`src/rtl/uart_pkg.sv`:
```
// Shared types and helpers for the UART receiver slice.
//   parity_e   : parity configuration encoding (none / odd / even)
//   rx_state_e : receive FSM states
//   width_of() : counter/pointer width for a range of n values (minimum 1)
package uart_pkg;

  typedef enum logic [1:0] {
    PAR_NONE = 2'd0,
    PAR_ODD  = 2'd1,
    PAR_EVEN = 2'd2
  } parity_e;

  typedef enum logic [2:0] {
    S_IDLE,
    S_START,
    S_DATA,
    S_PARITY,
    S_STOP,
    S_BRK_WAIT
  } rx_state_e;

  // Bits needed to hold the values 0..n-1.
  function automatic int unsigned width_of(input int unsigned n);
    return (n < 2) ? 1 : $clog2(n);
  endfunction

endpackage

```
`src/rtl/sync_fifo.sv`:
```
// Synchronous first-word-fall-through FIFO with a registered head output.
//   clk, reset_n : clock, synchronous active-low reset (empties the FIFO)
//   push, din    : write request and data; accepted when not full or when a
//                  pop happens in the same cycle
//   pop          : consume the head entry (ignored when empty)
//   dout         : head entry, zero when empty, stable until popped
//   full, empty  : occupancy flags
//   count        : current occupancy, 0..DEPTH
module sync_fifo
  import uart_pkg::*;
#(
  parameter int unsigned WIDTH = 8,
  parameter int unsigned DEPTH = 16
) (
  input  logic                     clk,
  input  logic                     reset_n,
  input  logic                     push,
  input  logic [WIDTH-1:0]         din,
  input  logic                     pop,
  output logic [WIDTH-1:0]         dout,
  output logic                     full,
  output logic                     empty,
  output logic [$clog2(DEPTH):0]   count
);

  localparam int unsigned AW = width_of(DEPTH);
  localparam int unsigned CW = $clog2(DEPTH) + 1;

  logic [WIDTH-1:0] mem_q [DEPTH];
  logic [AW-1:0]    wr_ptr_q, wr_ptr_d;
  logic [AW-1:0]    rd_ptr_q, rd_ptr_d;
  logic [CW-1:0]    count_q, count_d;
  logic [WIDTH-1:0] dout_q, dout_d;
  logic             do_push, do_pop;

  assign full  = (count_q == CW'(DEPTH));
  assign empty = (count_q == '0);
  assign count = count_q;
  assign dout  = dout_q;

  assign do_pop  = pop && !empty;
  assign do_push = push && (!full || do_pop);

  // NOTE: every signal assigned in always_comb gets a default first so no
  // path leaves it unassigned, which would infer a latch.
  always_comb begin
    wr_ptr_d = wr_ptr_q + AW'(do_push);
    rd_ptr_d = rd_ptr_q + AW'(do_pop);
    count_d  = count_q + CW'(do_push) - CW'(do_pop);
    dout_d   = dout_q;
    // The head after this edge is either the entry just being written (FIFO
    // drains to nothing before the write) or an entry already in memory.
    if ((count_q - CW'(do_pop)) == '0) begin
      dout_d = do_push ? din : '0;
    end else begin
      dout_d = mem_q[rd_ptr_d];
    end
  end

  // NOTE: sequential state uses non-blocking assignments so all flops sample
  // their inputs from the same pre-edge values.
  always_ff @(posedge clk) begin
    if (!reset_n) begin
      wr_ptr_q <= '0;
      rd_ptr_q <= '0;
      count_q  <= '0;
      dout_q   <= '0;
    end else begin
      wr_ptr_q <= wr_ptr_d;
      rd_ptr_q <= rd_ptr_d;
      count_q  <= count_d;
      dout_q   <= dout_d;
    end
  end

  // NOTE: the storage array is deliberately not reset; emptiness is tracked
  // by the pointers and count, and the output register masks stale contents.
  always_ff @(posedge clk) begin
    if (do_push) begin
      mem_q[wr_ptr_q] <= din;
    end
  end

endmodule

```
`src/rtl/uart_rx_fifo.sv`:
```
// UART receiver with configurable frame format and an integrated receive FIFO.
//   clk, reset_n          : clock, synchronous active-low reset
//   rxd                   : asynchronous serial input, idle high
//   m_data/m_perr/m_ferr  : head-of-FIFO frame and its error flags
//   m_valid, m_ready      : output stream handshake
//   fifo_count            : FIFO occupancy
//   overrun, clr_err      : sticky dropped-frame flag and its clear
//   break_det             : one-cycle pulse when a break is recognised
module uart_rx_fifo
  import uart_pkg::*;
#(
  parameter int unsigned CLK_PER_HALF_BIT = 5208,
  parameter int unsigned DATA_BITS        = 8,
  parameter int unsigned PARITY           = 0,
  parameter int unsigned STOP_BITS        = 1,
  parameter int unsigned FIFO_DEPTH       = 16
) (
  input  logic                          clk,
  input  logic                          reset_n,
  input  logic                          rxd,
  output logic [DATA_BITS-1:0]          m_data,
  output logic                          m_perr,
  output logic                          m_ferr,
  output logic                          m_valid,
  input  logic                          m_ready,
  output logic [$clog2(FIFO_DEPTH):0]   fifo_count,
  output logic                          overrun,
  input  logic                          clr_err,
  output logic                          break_det
);

  localparam int unsigned CW = width_of(2 * CLK_PER_HALF_BIT);
  localparam int unsigned IW = width_of(DATA_BITS);
  localparam int unsigned FW = DATA_BITS + 2;

  localparam parity_e       PAR_CFG   = parity_e'(2'(PARITY));
  localparam logic [CW-1:0] HALF_END  = CW'(CLK_PER_HALF_BIT - 1);
  localparam logic [CW-1:0] FULL_END  = CW'(2 * CLK_PER_HALF_BIT - 1);
  localparam logic [IW-1:0] DATA_LAST = IW'(DATA_BITS - 1);
  localparam logic [IW-1:0] STOP_LAST = IW'(STOP_BITS - 1);

  // Synchroniser plus two history flops for the 3-sample majority vote.
  logic sync1_q, rxs, rxs_d1_q, rxs_d2_q;

  always_ff @(posedge clk) begin
    if (!reset_n) begin
      sync1_q  <= 1'b1;
      rxs      <= 1'b1;
      rxs_d1_q <= 1'b1;
      rxs_d2_q <= 1'b1;
    end else begin
      sync1_q  <= rxd;
      rxs      <= sync1_q;
      rxs_d1_q <= rxs;
      rxs_d2_q <= rxs_d1_q;
    end
  end

  logic maj, fall;
  assign maj  = (rxs & rxs_d1_q) | (rxs & rxs_d2_q) | (rxs_d1_q & rxs_d2_q);
  assign fall = rxs_d1_q & ~rxs;

  rx_state_e            state_q, state_d;
  logic [CW-1:0]        cnt_q, cnt_d;
  logic [IW-1:0]        idx_q, idx_d;
  logic [DATA_BITS-1:0] shreg_q, shreg_d;
  logic                 perr_q, perr_d;
  logic                 ferr_q, ferr_d;
  logic                 brk_q, brk_d;     // every sample so far has been 0
  logic                 break_det_q, break_det_d;
  logic                 overrun_q, overrun_d;
  logic                 push, ferr_now, brk_now, mid;

  logic [FW-1:0]        fifo_dout;
  logic                 fifo_full, fifo_empty, drop;

  // Mid-bit point: half a bit after the start edge, then once per bit period.
  assign mid = (state_q == S_START) ? (cnt_q == HALF_END) : (cnt_q == FULL_END);

  always_comb begin
    state_d     = state_q;
    cnt_d       = cnt_q + CW'(1);
    idx_d       = idx_q;
    shreg_d     = shreg_q;
    perr_d      = perr_q;
    ferr_d      = ferr_q;
    brk_d       = brk_q;
    push        = 1'b0;
    break_det_d = 1'b0;
    ferr_now    = ferr_q | ~maj;
    brk_now     = (idx_q == '0) ? (brk_q & ~maj) : brk_q;

    unique case (state_q)
      S_IDLE: begin
        cnt_d = '0;
        if (fall) begin
          state_d = S_START;
          idx_d   = '0;
          perr_d  = 1'b0;
          ferr_d  = 1'b0;
          brk_d   = 1'b1;
        end
      end
      S_START: begin
        if (mid) begin
          cnt_d   = '0;
          state_d = maj ? S_IDLE : S_DATA;   // high at mid-start is a glitch
        end
      end
      S_DATA: begin
        if (mid) begin
          cnt_d   = '0;
          shreg_d = {maj, shreg_q[DATA_BITS-1:1]};   // LSB arrives first
          brk_d   = brk_q & ~maj;
          if (idx_q == DATA_LAST) begin
            idx_d   = '0;
            state_d = (PAR_CFG == PAR_NONE) ? S_STOP : S_PARITY;
          end else begin
            idx_d = idx_q + IW'(1);
          end
        end
      end
      S_PARITY: begin
        if (mid) begin
          cnt_d   = '0;
          // Even: ones in data+parity must be even; odd flips the rule.
          perr_d  = (^shreg_q) ^ maj ^ (PAR_CFG == PAR_ODD);
          brk_d   = brk_q & ~maj;
          state_d = S_STOP;
        end
      end
      S_STOP: begin
        if (mid) begin
          cnt_d  = '0;
          ferr_d = ferr_now;
          brk_d  = brk_now;          // only the first stop sample counts
          if (idx_q == STOP_LAST) begin
            if (brk_now) begin
              break_det_d = 1'b1;
              state_d     = S_BRK_WAIT;
            end else begin
              push    = 1'b1;
              state_d = S_IDLE;      // resync at mid-stop for back-to-back frames
            end
          end else begin
            idx_d = idx_q + IW'(1);
          end
        end
      end
      S_BRK_WAIT: begin
        cnt_d = '0;
        if (rxs) begin
          state_d = S_IDLE;
        end
      end
      default: state_d = S_IDLE;
    endcase

    // Set wins over a simultaneous clear.
    overrun_d = drop | (overrun_q & ~clr_err);
  end

  always_ff @(posedge clk) begin
    if (!reset_n) begin
      state_q     <= S_IDLE;
      cnt_q       <= '0;
      idx_q       <= '0;
      shreg_q     <= '0;
      perr_q      <= 1'b0;
      ferr_q      <= 1'b0;
      brk_q       <= 1'b0;
      break_det_q <= 1'b0;
      overrun_q   <= 1'b0;
    end else begin
      state_q     <= state_d;
      cnt_q       <= cnt_d;
      idx_q       <= idx_d;
      shreg_q     <= shreg_d;
      perr_q      <= perr_d;
      ferr_q      <= ferr_d;
      brk_q       <= brk_d;
      break_det_q <= break_det_d;
      overrun_q   <= overrun_d;
    end
  end

  // A frame is dropped only when full and the consumer is not freeing a slot.
  assign drop = push && fifo_full && !(m_valid && m_ready);

  sync_fifo #(
    .WIDTH (FW),
    .DEPTH (FIFO_DEPTH)
  ) u_fifo (
    .clk     (clk),
    .reset_n (reset_n),
    .push    (push),
    .din     ({ferr_now, perr_q, shreg_q}),
    .pop     (m_ready),
    .dout    (fifo_dout),
    .full    (fifo_full),
    .empty   (fifo_empty),
    .count   (fifo_count)
  );

  assign m_data    = fifo_dout[DATA_BITS-1:0];
  assign m_perr    = fifo_dout[DATA_BITS];
  assign m_ferr    = fifo_dout[DATA_BITS+1];
  assign m_valid   = ~fifo_empty;
  assign overrun   = overrun_q;
  assign break_det = break_det_q;

endmodule

```
`config.mk`:
```
export PLATFORM = ihp-sg13g2
export DESIGN_NAME = uart_rx_fifo
export DESIGN_NICKNAME = d
export VERILOG_FILES = /design/src/rtl/uart_pkg.sv /design/src/rtl/sync_fifo.sv /design/src/rtl/uart_rx_fifo.sv
export SDC_FILE = /design/constraint.sdc
export NUM_CORES = 1
export LEC_CHECK = 0
export BUFFER_PORTS_ARGS = -buffer_cell sg13g2_buf_4
export CAP_MARGIN = 5
export CORE_MARGIN = 20
export CORE_UTILIZATION = 33
export DETAILED_ROUTE_END_ITERATION = 10
export PLACE_DENSITY = 0.56
export SYNTH_ARGS = -nofsm -noshare
export SYNTH_HDL_FRONTEND = slang
export SYNTH_SLANG_ARGS = --single-unit
```
`constraint.sdc`:
```
create_clock -name clk -period 1.5 [get_ports clk]
set_clock_uncertainty 0.05 [all_clocks]
set_input_delay 0.375 -clock clk [delete_from_list [all_inputs] [get_ports clk]]
set_output_delay 0.375 -clock clk [all_outputs]
set_load 0.03 [all_outputs]
```
# Word-level counts from Yosys, hierarchy flattened
# Memories as Yosys holds them, arrays and structs flattened.
# Index checks and enable logic that the tools add are counted.
# totals
regBits	60
ram_bits	160
input_bits	5
out_inout_bits	18
n_memories	1
# classes
n_addsub	7
eq_ne	19
muxes	39
bitwise_logic	15
reduce_logical	28
# mem_list
name	words	width	read_ports	rd_ports_with_merged_regs	wr	line	source
u_fifo.mem_q	16	10	1	0	1	sync_fifo.sv:29	logic [WIDTH-1:0] mem_q [DEPTH];
# ops
operator	n
two-way mux 3 bit	14
case mux 14 bit (2 select lines)	1
two-way mux 10 bit	2
!= test 2 bit (second input constant)	9
case mux 3 bit (6 select lines)	1
two-way mux 1 bit	15
adder 14 x 1 -> 14 bit (second input constant)	1
equality test 14 x 13 -> 1 bit (second input constant)	1
equality test 14 bit (second input constant)	1
two-way mux 14 bit	1
zero test 5 bit	2
subtractor 5 x 1 -> 5 bit	2
equality test 3 bit (second input constant)	3
case mux 3 bit (3 select lines)	1
adder 4 x 1 -> 4 bit	2
AND reduction 4 bit	2
AND reduction 8 bit	1
XOR reduction 8 bit	1
bitwise AND 1 bit	6
equality test 3 x 2 -> 1 bit (second input constant)	2
zero test 3 bit	2
AND reduction 3 bit	2
nonzero test 3 bit	2
adder 5 x 1 -> 5 bit	1
other kinds (18)	33

# Logic depth before layout (Yosys ltp)
# depth
word_depth	13
ltp_mapped	11
mapped_depth_nobuf	7

# Hierarchy
# A second synthesis with hierarchy kept.
# hier_totals
hier_cells	1114
area_unflattened_um2	22064.7
# modules_own_cells
mod	instances	cells_each	area_each_um2	seq_area_each_um2
sync_fifo	1	878	18178.3	8965.0
uart_rx_fifo	1	236	3886.4	1812.6

# Worst setup path before layout
# No wires, ideal clock.
# synth_path
path_kind	register to register
from	register u_fifo.count_q[1], in the netlist u_fifo.count[1]
to	register u_fifo.dout_q[9], in the netlist u_fifo.dout[9]
arrival_time_ns	1.510
required_time_ns	1.329
slack_ns	-0.181
path_stages_with_launch	11
n_path_buf	3
cell_sequence	dfrbpq_1 > buf_4 > nor4_2 > a21o_1 > buf_4 > buf_16 > mux4_1 > mux4_1 > and2_1 > a221oi_1 > inv_1
# synth_via
elab_chain_cells	7
# synth_lines
element	line	source
start: declaration	sync_fifo.sv:32	logic [CW-1:0] count_q, count_d;
start signal: assignment	sync_fifo.sv:71	count_q <= count_d;
parallel branches: the longest is 6 deep, another holds memory read (16 x 10 bit)	--	
two-way mux 10 bit *	sync_fifo.sv:53	if ((count_q - CW'(do_pop)) == '0) begin
end signal: assignment	sync_fifo.sv:72	dout_q <= dout_d;
end: declaration	sync_fifo.sv:33	logic [WIDTH-1:0] dout_q, dout_d;
# Mark *: on every way between the ends.
# A chain may end at the register's enable or synchronous reset.

# Final worst setup path
# layout_path
from	register cnt_q[12]
to	memory u_fifo.mem_q[2][0] (netlist bit)
# layout_via
elab_chain_cells	7
# layout_lines
element	line	source
start: declaration	uart_rx_fifo.sv:64	logic [CW-1:0] cnt_q, cnt_d;
start signal: assignment	uart_rx_fifo.sv:176	cnt_q <= cnt_d;
equality test 14 bit / equality test 14 x 13 -> 1 bit (equally long branches)	uart_rx_fifo.sv:78	assign mid = (state_q == S_START) ? (cnt_q == HALF_END) : (cnt_q == FULL_END);
two-way mux 1 bit *	uart_rx_fifo.sv:78	
two-way mux 1 bit *	uart_rx_fifo.sv:133	if (mid) begin
two-way mux 1 bit *	uart_rx_fifo.sv:93	unique case (state_q)
logical AND 1 bit *	sync_fifo.sv:42	assign do_push = push && (!full || do_pop);
two-way mux 1 bit *	sync_fifo.sv:79	if (do_push) begin
two-way mux 1 bit (implied by the code) *	sync_fifo.sv:80	mem_q[wr_ptr_q] <= din;
end: declaration	sync_fifo.sv:29	
# Every way passes the cells marked *; elsewhere a longest branch is shown, timed or not.

==> results.sh <==
export IMPL_required_ns=1.64
export IMPL_yosys_warnings=1
export IMPL_arrival_ns=1.74
export IMPL_synth_top_flop_cell="dfrbpq_1"
export IMPL_power_per_cell_area_mw_per_mm2=595
export IMPL_cp_max_fo=8
export IMPL_grt_pass1_vias=8962
export IMPL_syn2layout_area_growth_pct=25.5
export IMPL_placed_cell_area_mm2=0.0250
export IMPL_pre_cts_slack_ns=-0.324
export IMPL_cts_sinks=220
export IMPL_min_path_type="in2reg"
export IMPL_p_leak_nw=2530
export IMPL_synth_seq_area_share=0.491
export IMPL_crit_type="reg2reg"
export IMPL_dieArea_mm2=0.0887
export IMPL_dieWidth_um=298
export IMPL_grt_setup_unrepaired="yes"
export IMPL_cts_path_max_buffers=3
export IMPL_dpl_hpwl_um=30600
export IMPL_rows=67
export IMPL_syn_area_mm2=0.0219
export IMPL_hold_violations=0
export IMPL_num_io_pins=23
export IMPL_grt_max_degree=9
export IMPL_max_vdd_ir_drop_v=0.0104
export IMPL_clk_latency_ns=0.30
export IMPL_grt_util_metal3=0.103
export IMPL_port_buffers=22
export IMPL_core_mm2=0.0652
export IMPL_ant_nets=0
export IMPL_period_needed_ns=1.61
export IMPL_drv_fanout=0
export IMPL_final_setup_viol_count=175
export IMPL_cts_hold_fix_buffers=0
export IMPL_setup_ws_ns=-0.106
export IMPL_synth_distinct_cells=36
export IMPL_metal2_usage=0.139
export IMPL_endpoint_kind="register"
export IMPL_cp_start_kind="register"
export IMPL_num_vias=8432
export IMPL_postSynthCellCount=1049
export IMPL_first_pass_iters=4
export IMPL_drv_cap=0
export IMPL_drc_errors=0
export IMPL_drive_above_1_share=0.169
export IMPL_min_period_over_period=1.07
export IMPL_cts_root_buf="buf_8"
export IMPL_min_path_cells=2
export IMPL_final_nets=1489
export IMPL_tritoncts="built"
export IMPL_antenna_found_initial=0
export IMPL_grt_overflow=0
export IMPL_reg2reg_depth=9
export IMPL_power_mw=16.4
export IMPL_cts_made_buffers=33
export IMPL_cts_htree_levels=2
export IMPL_ys_seq_elements=220
export IMPL_fin_hold_ws_ns=0.186
export IMPL_synth_area_per_cell_um2=20.9
export IMPL_die_y_um=298
export IMPL_gr_usage_metal4=0.00111
export IMPL_grt_pass1_wl_um=62500
export IMPL_track_usage=0.0597
export IMPL_n_antenna_cell=0
export IMPL_slew_violations=0
export IMPL_dr_first_iter_drc_count=290
export IMPL_postLayoutCellArea_mm2=0.0275
export IMPL_maxSlewHeadroom=0.848
export IMPL_start_util=0.337
export IMPL_wire_per_inst_um=27.6
export IMPL_worst_pin_slew_ns=0.382
export IMPL_clk_pin_slew_ns=0.03
export IMPL_taps=0
export IMPL_gp_congestion=0.471
export IMPL_fmax_mhz=623
export IMPL_vias_per_cell=5.69
export IMPL_ff2ff_setup_slack_ns=-0.11
export IMPL_top_usage_layer="Metal2"
export IMPL_status="finished, violations left"
export IMPL_violations="negative setup slack"
export IMPL_wl_um=41000
-- worst max-delay path, cell delays in order, from the launching register on --
cell and delay (ns):
dfrbpq_2 0.18, nand2b_1 0.10, nor4_2 0.11, nand3_1 0.14
a21oi_2 0.10, nand4_1 0.11, buf_4 0.13, or4_1 0.29
buf_8 0.13, mux2_1 0.13
-- cell type report --
class	count	area (um^2)
clock inverters	1	10.9
clock buffers	33	1390
tie cells	220	1600
multi-input cells	713	10200
fillers	3840	37600
inverters	17	92.5
repair buffers	279	3400
flip-flops and latches	220	10800
-- final timing paths --
kind | startpoint | end
worst max-delay path | cnt_q[12] | u_fifo.mem_q[2][0]
worst min-delay path | rxd | sync1_q
worst max register to register | cnt_q[12] | u_fifo.mem_q[2][0]
worst min register to register | sync1_q | rxs
-- kinds of logic after synthesis --
kind of cell / synth area share
simple gates: 0.120
mux: 0.262
flops: 0.491
buf+inv: 0.0556
compound gates: 0.0482
xor+xnor: 0.0225
other cells: 0.000331
-- through the flow --
| stage | TNS [ns] | std cells | utilization |
|---|---|---|---|
| after floorplan | -0.253 | 1268 | - |
| after global placement | -24.42 | 1411 | 0.384 |
| after detailed placement | -21.69 | 1411 | 0.384 |
| after CTS | -13.34 | 1466 | 0.412 |
| after global routing | -31.59 | 1483 | 0.422 |
| final | -11.98 | 1483 | 0.422 |
-- registers in the layout, indices dropped and copies added, names as in the netlist, 3 cells and up --
name	flops
idx_q	3
cnt_q	14
u_fifo.mem_q	160
u_fifo.rd_ptr_q	4
shreg_q	8
state_q	3
u_fifo.count	5
u_fifo.dout	10
u_fifo.wr_ptr_q	4
-- metal layers --
| metal | wire [um] | vias up |
|---|---|---|
| Metal2 | 21200 | 3739 |
| Metal5 | 0 | - |
| Metal4 | 749 | 0 |
| Metal3 | 19000 | 111 |
| Metal1 | - | 4582 |
-- timing repair --
| action | 4_1_cts | 5_1_grt |
|---|---|---|
| pin swaps | 25 | 51 |
| resized for setup | 54 | 83 |
| setup endpoints to repair | 194 | 204 |
| setup buffers | 21 | 23 |
-- cell usage after synthesis, types with 22 or more instances --
master	instances	area (um^2)
nor3_1	37	336
nand3_1	24	218
buf_1	58	421
mux4_1	33	1260
dfrbpq_1	220	10800
nand2b_1	25	227
xnor2_1	22	319
nor2_1	47	341
nor2b_1	27	245
mux2_1	248	4500
o21ai_1	24	218
a21oi_1	61	553
nand2_1	74	537
-- cells in the final DEF (no fill, tap or decap), drive strengths merged, types with 12 or more instances in the layout --
master  instances
nor4           12
a21oi          62
dfrbpq        220
nand2          74
nor2b          28
nor2           48
nand3          24
mux2          248
xor2           12
o21ai          24
mux4           33
a22oi          14
nand2b         25
tiehi         220
inv            18
buf           312
nor3           48
xnor2          22
-- report_power, final --
| group | switching [mW] | internal (mW) |
|---|---|---|
| combinational | 1.49 | 2.13 |
| sequential | 0.0402 | 8.05 |
| clock | 1.71 | 2.95 |
| total | 3.24 | 13.1 |
(Power assumes the default switching activity.)
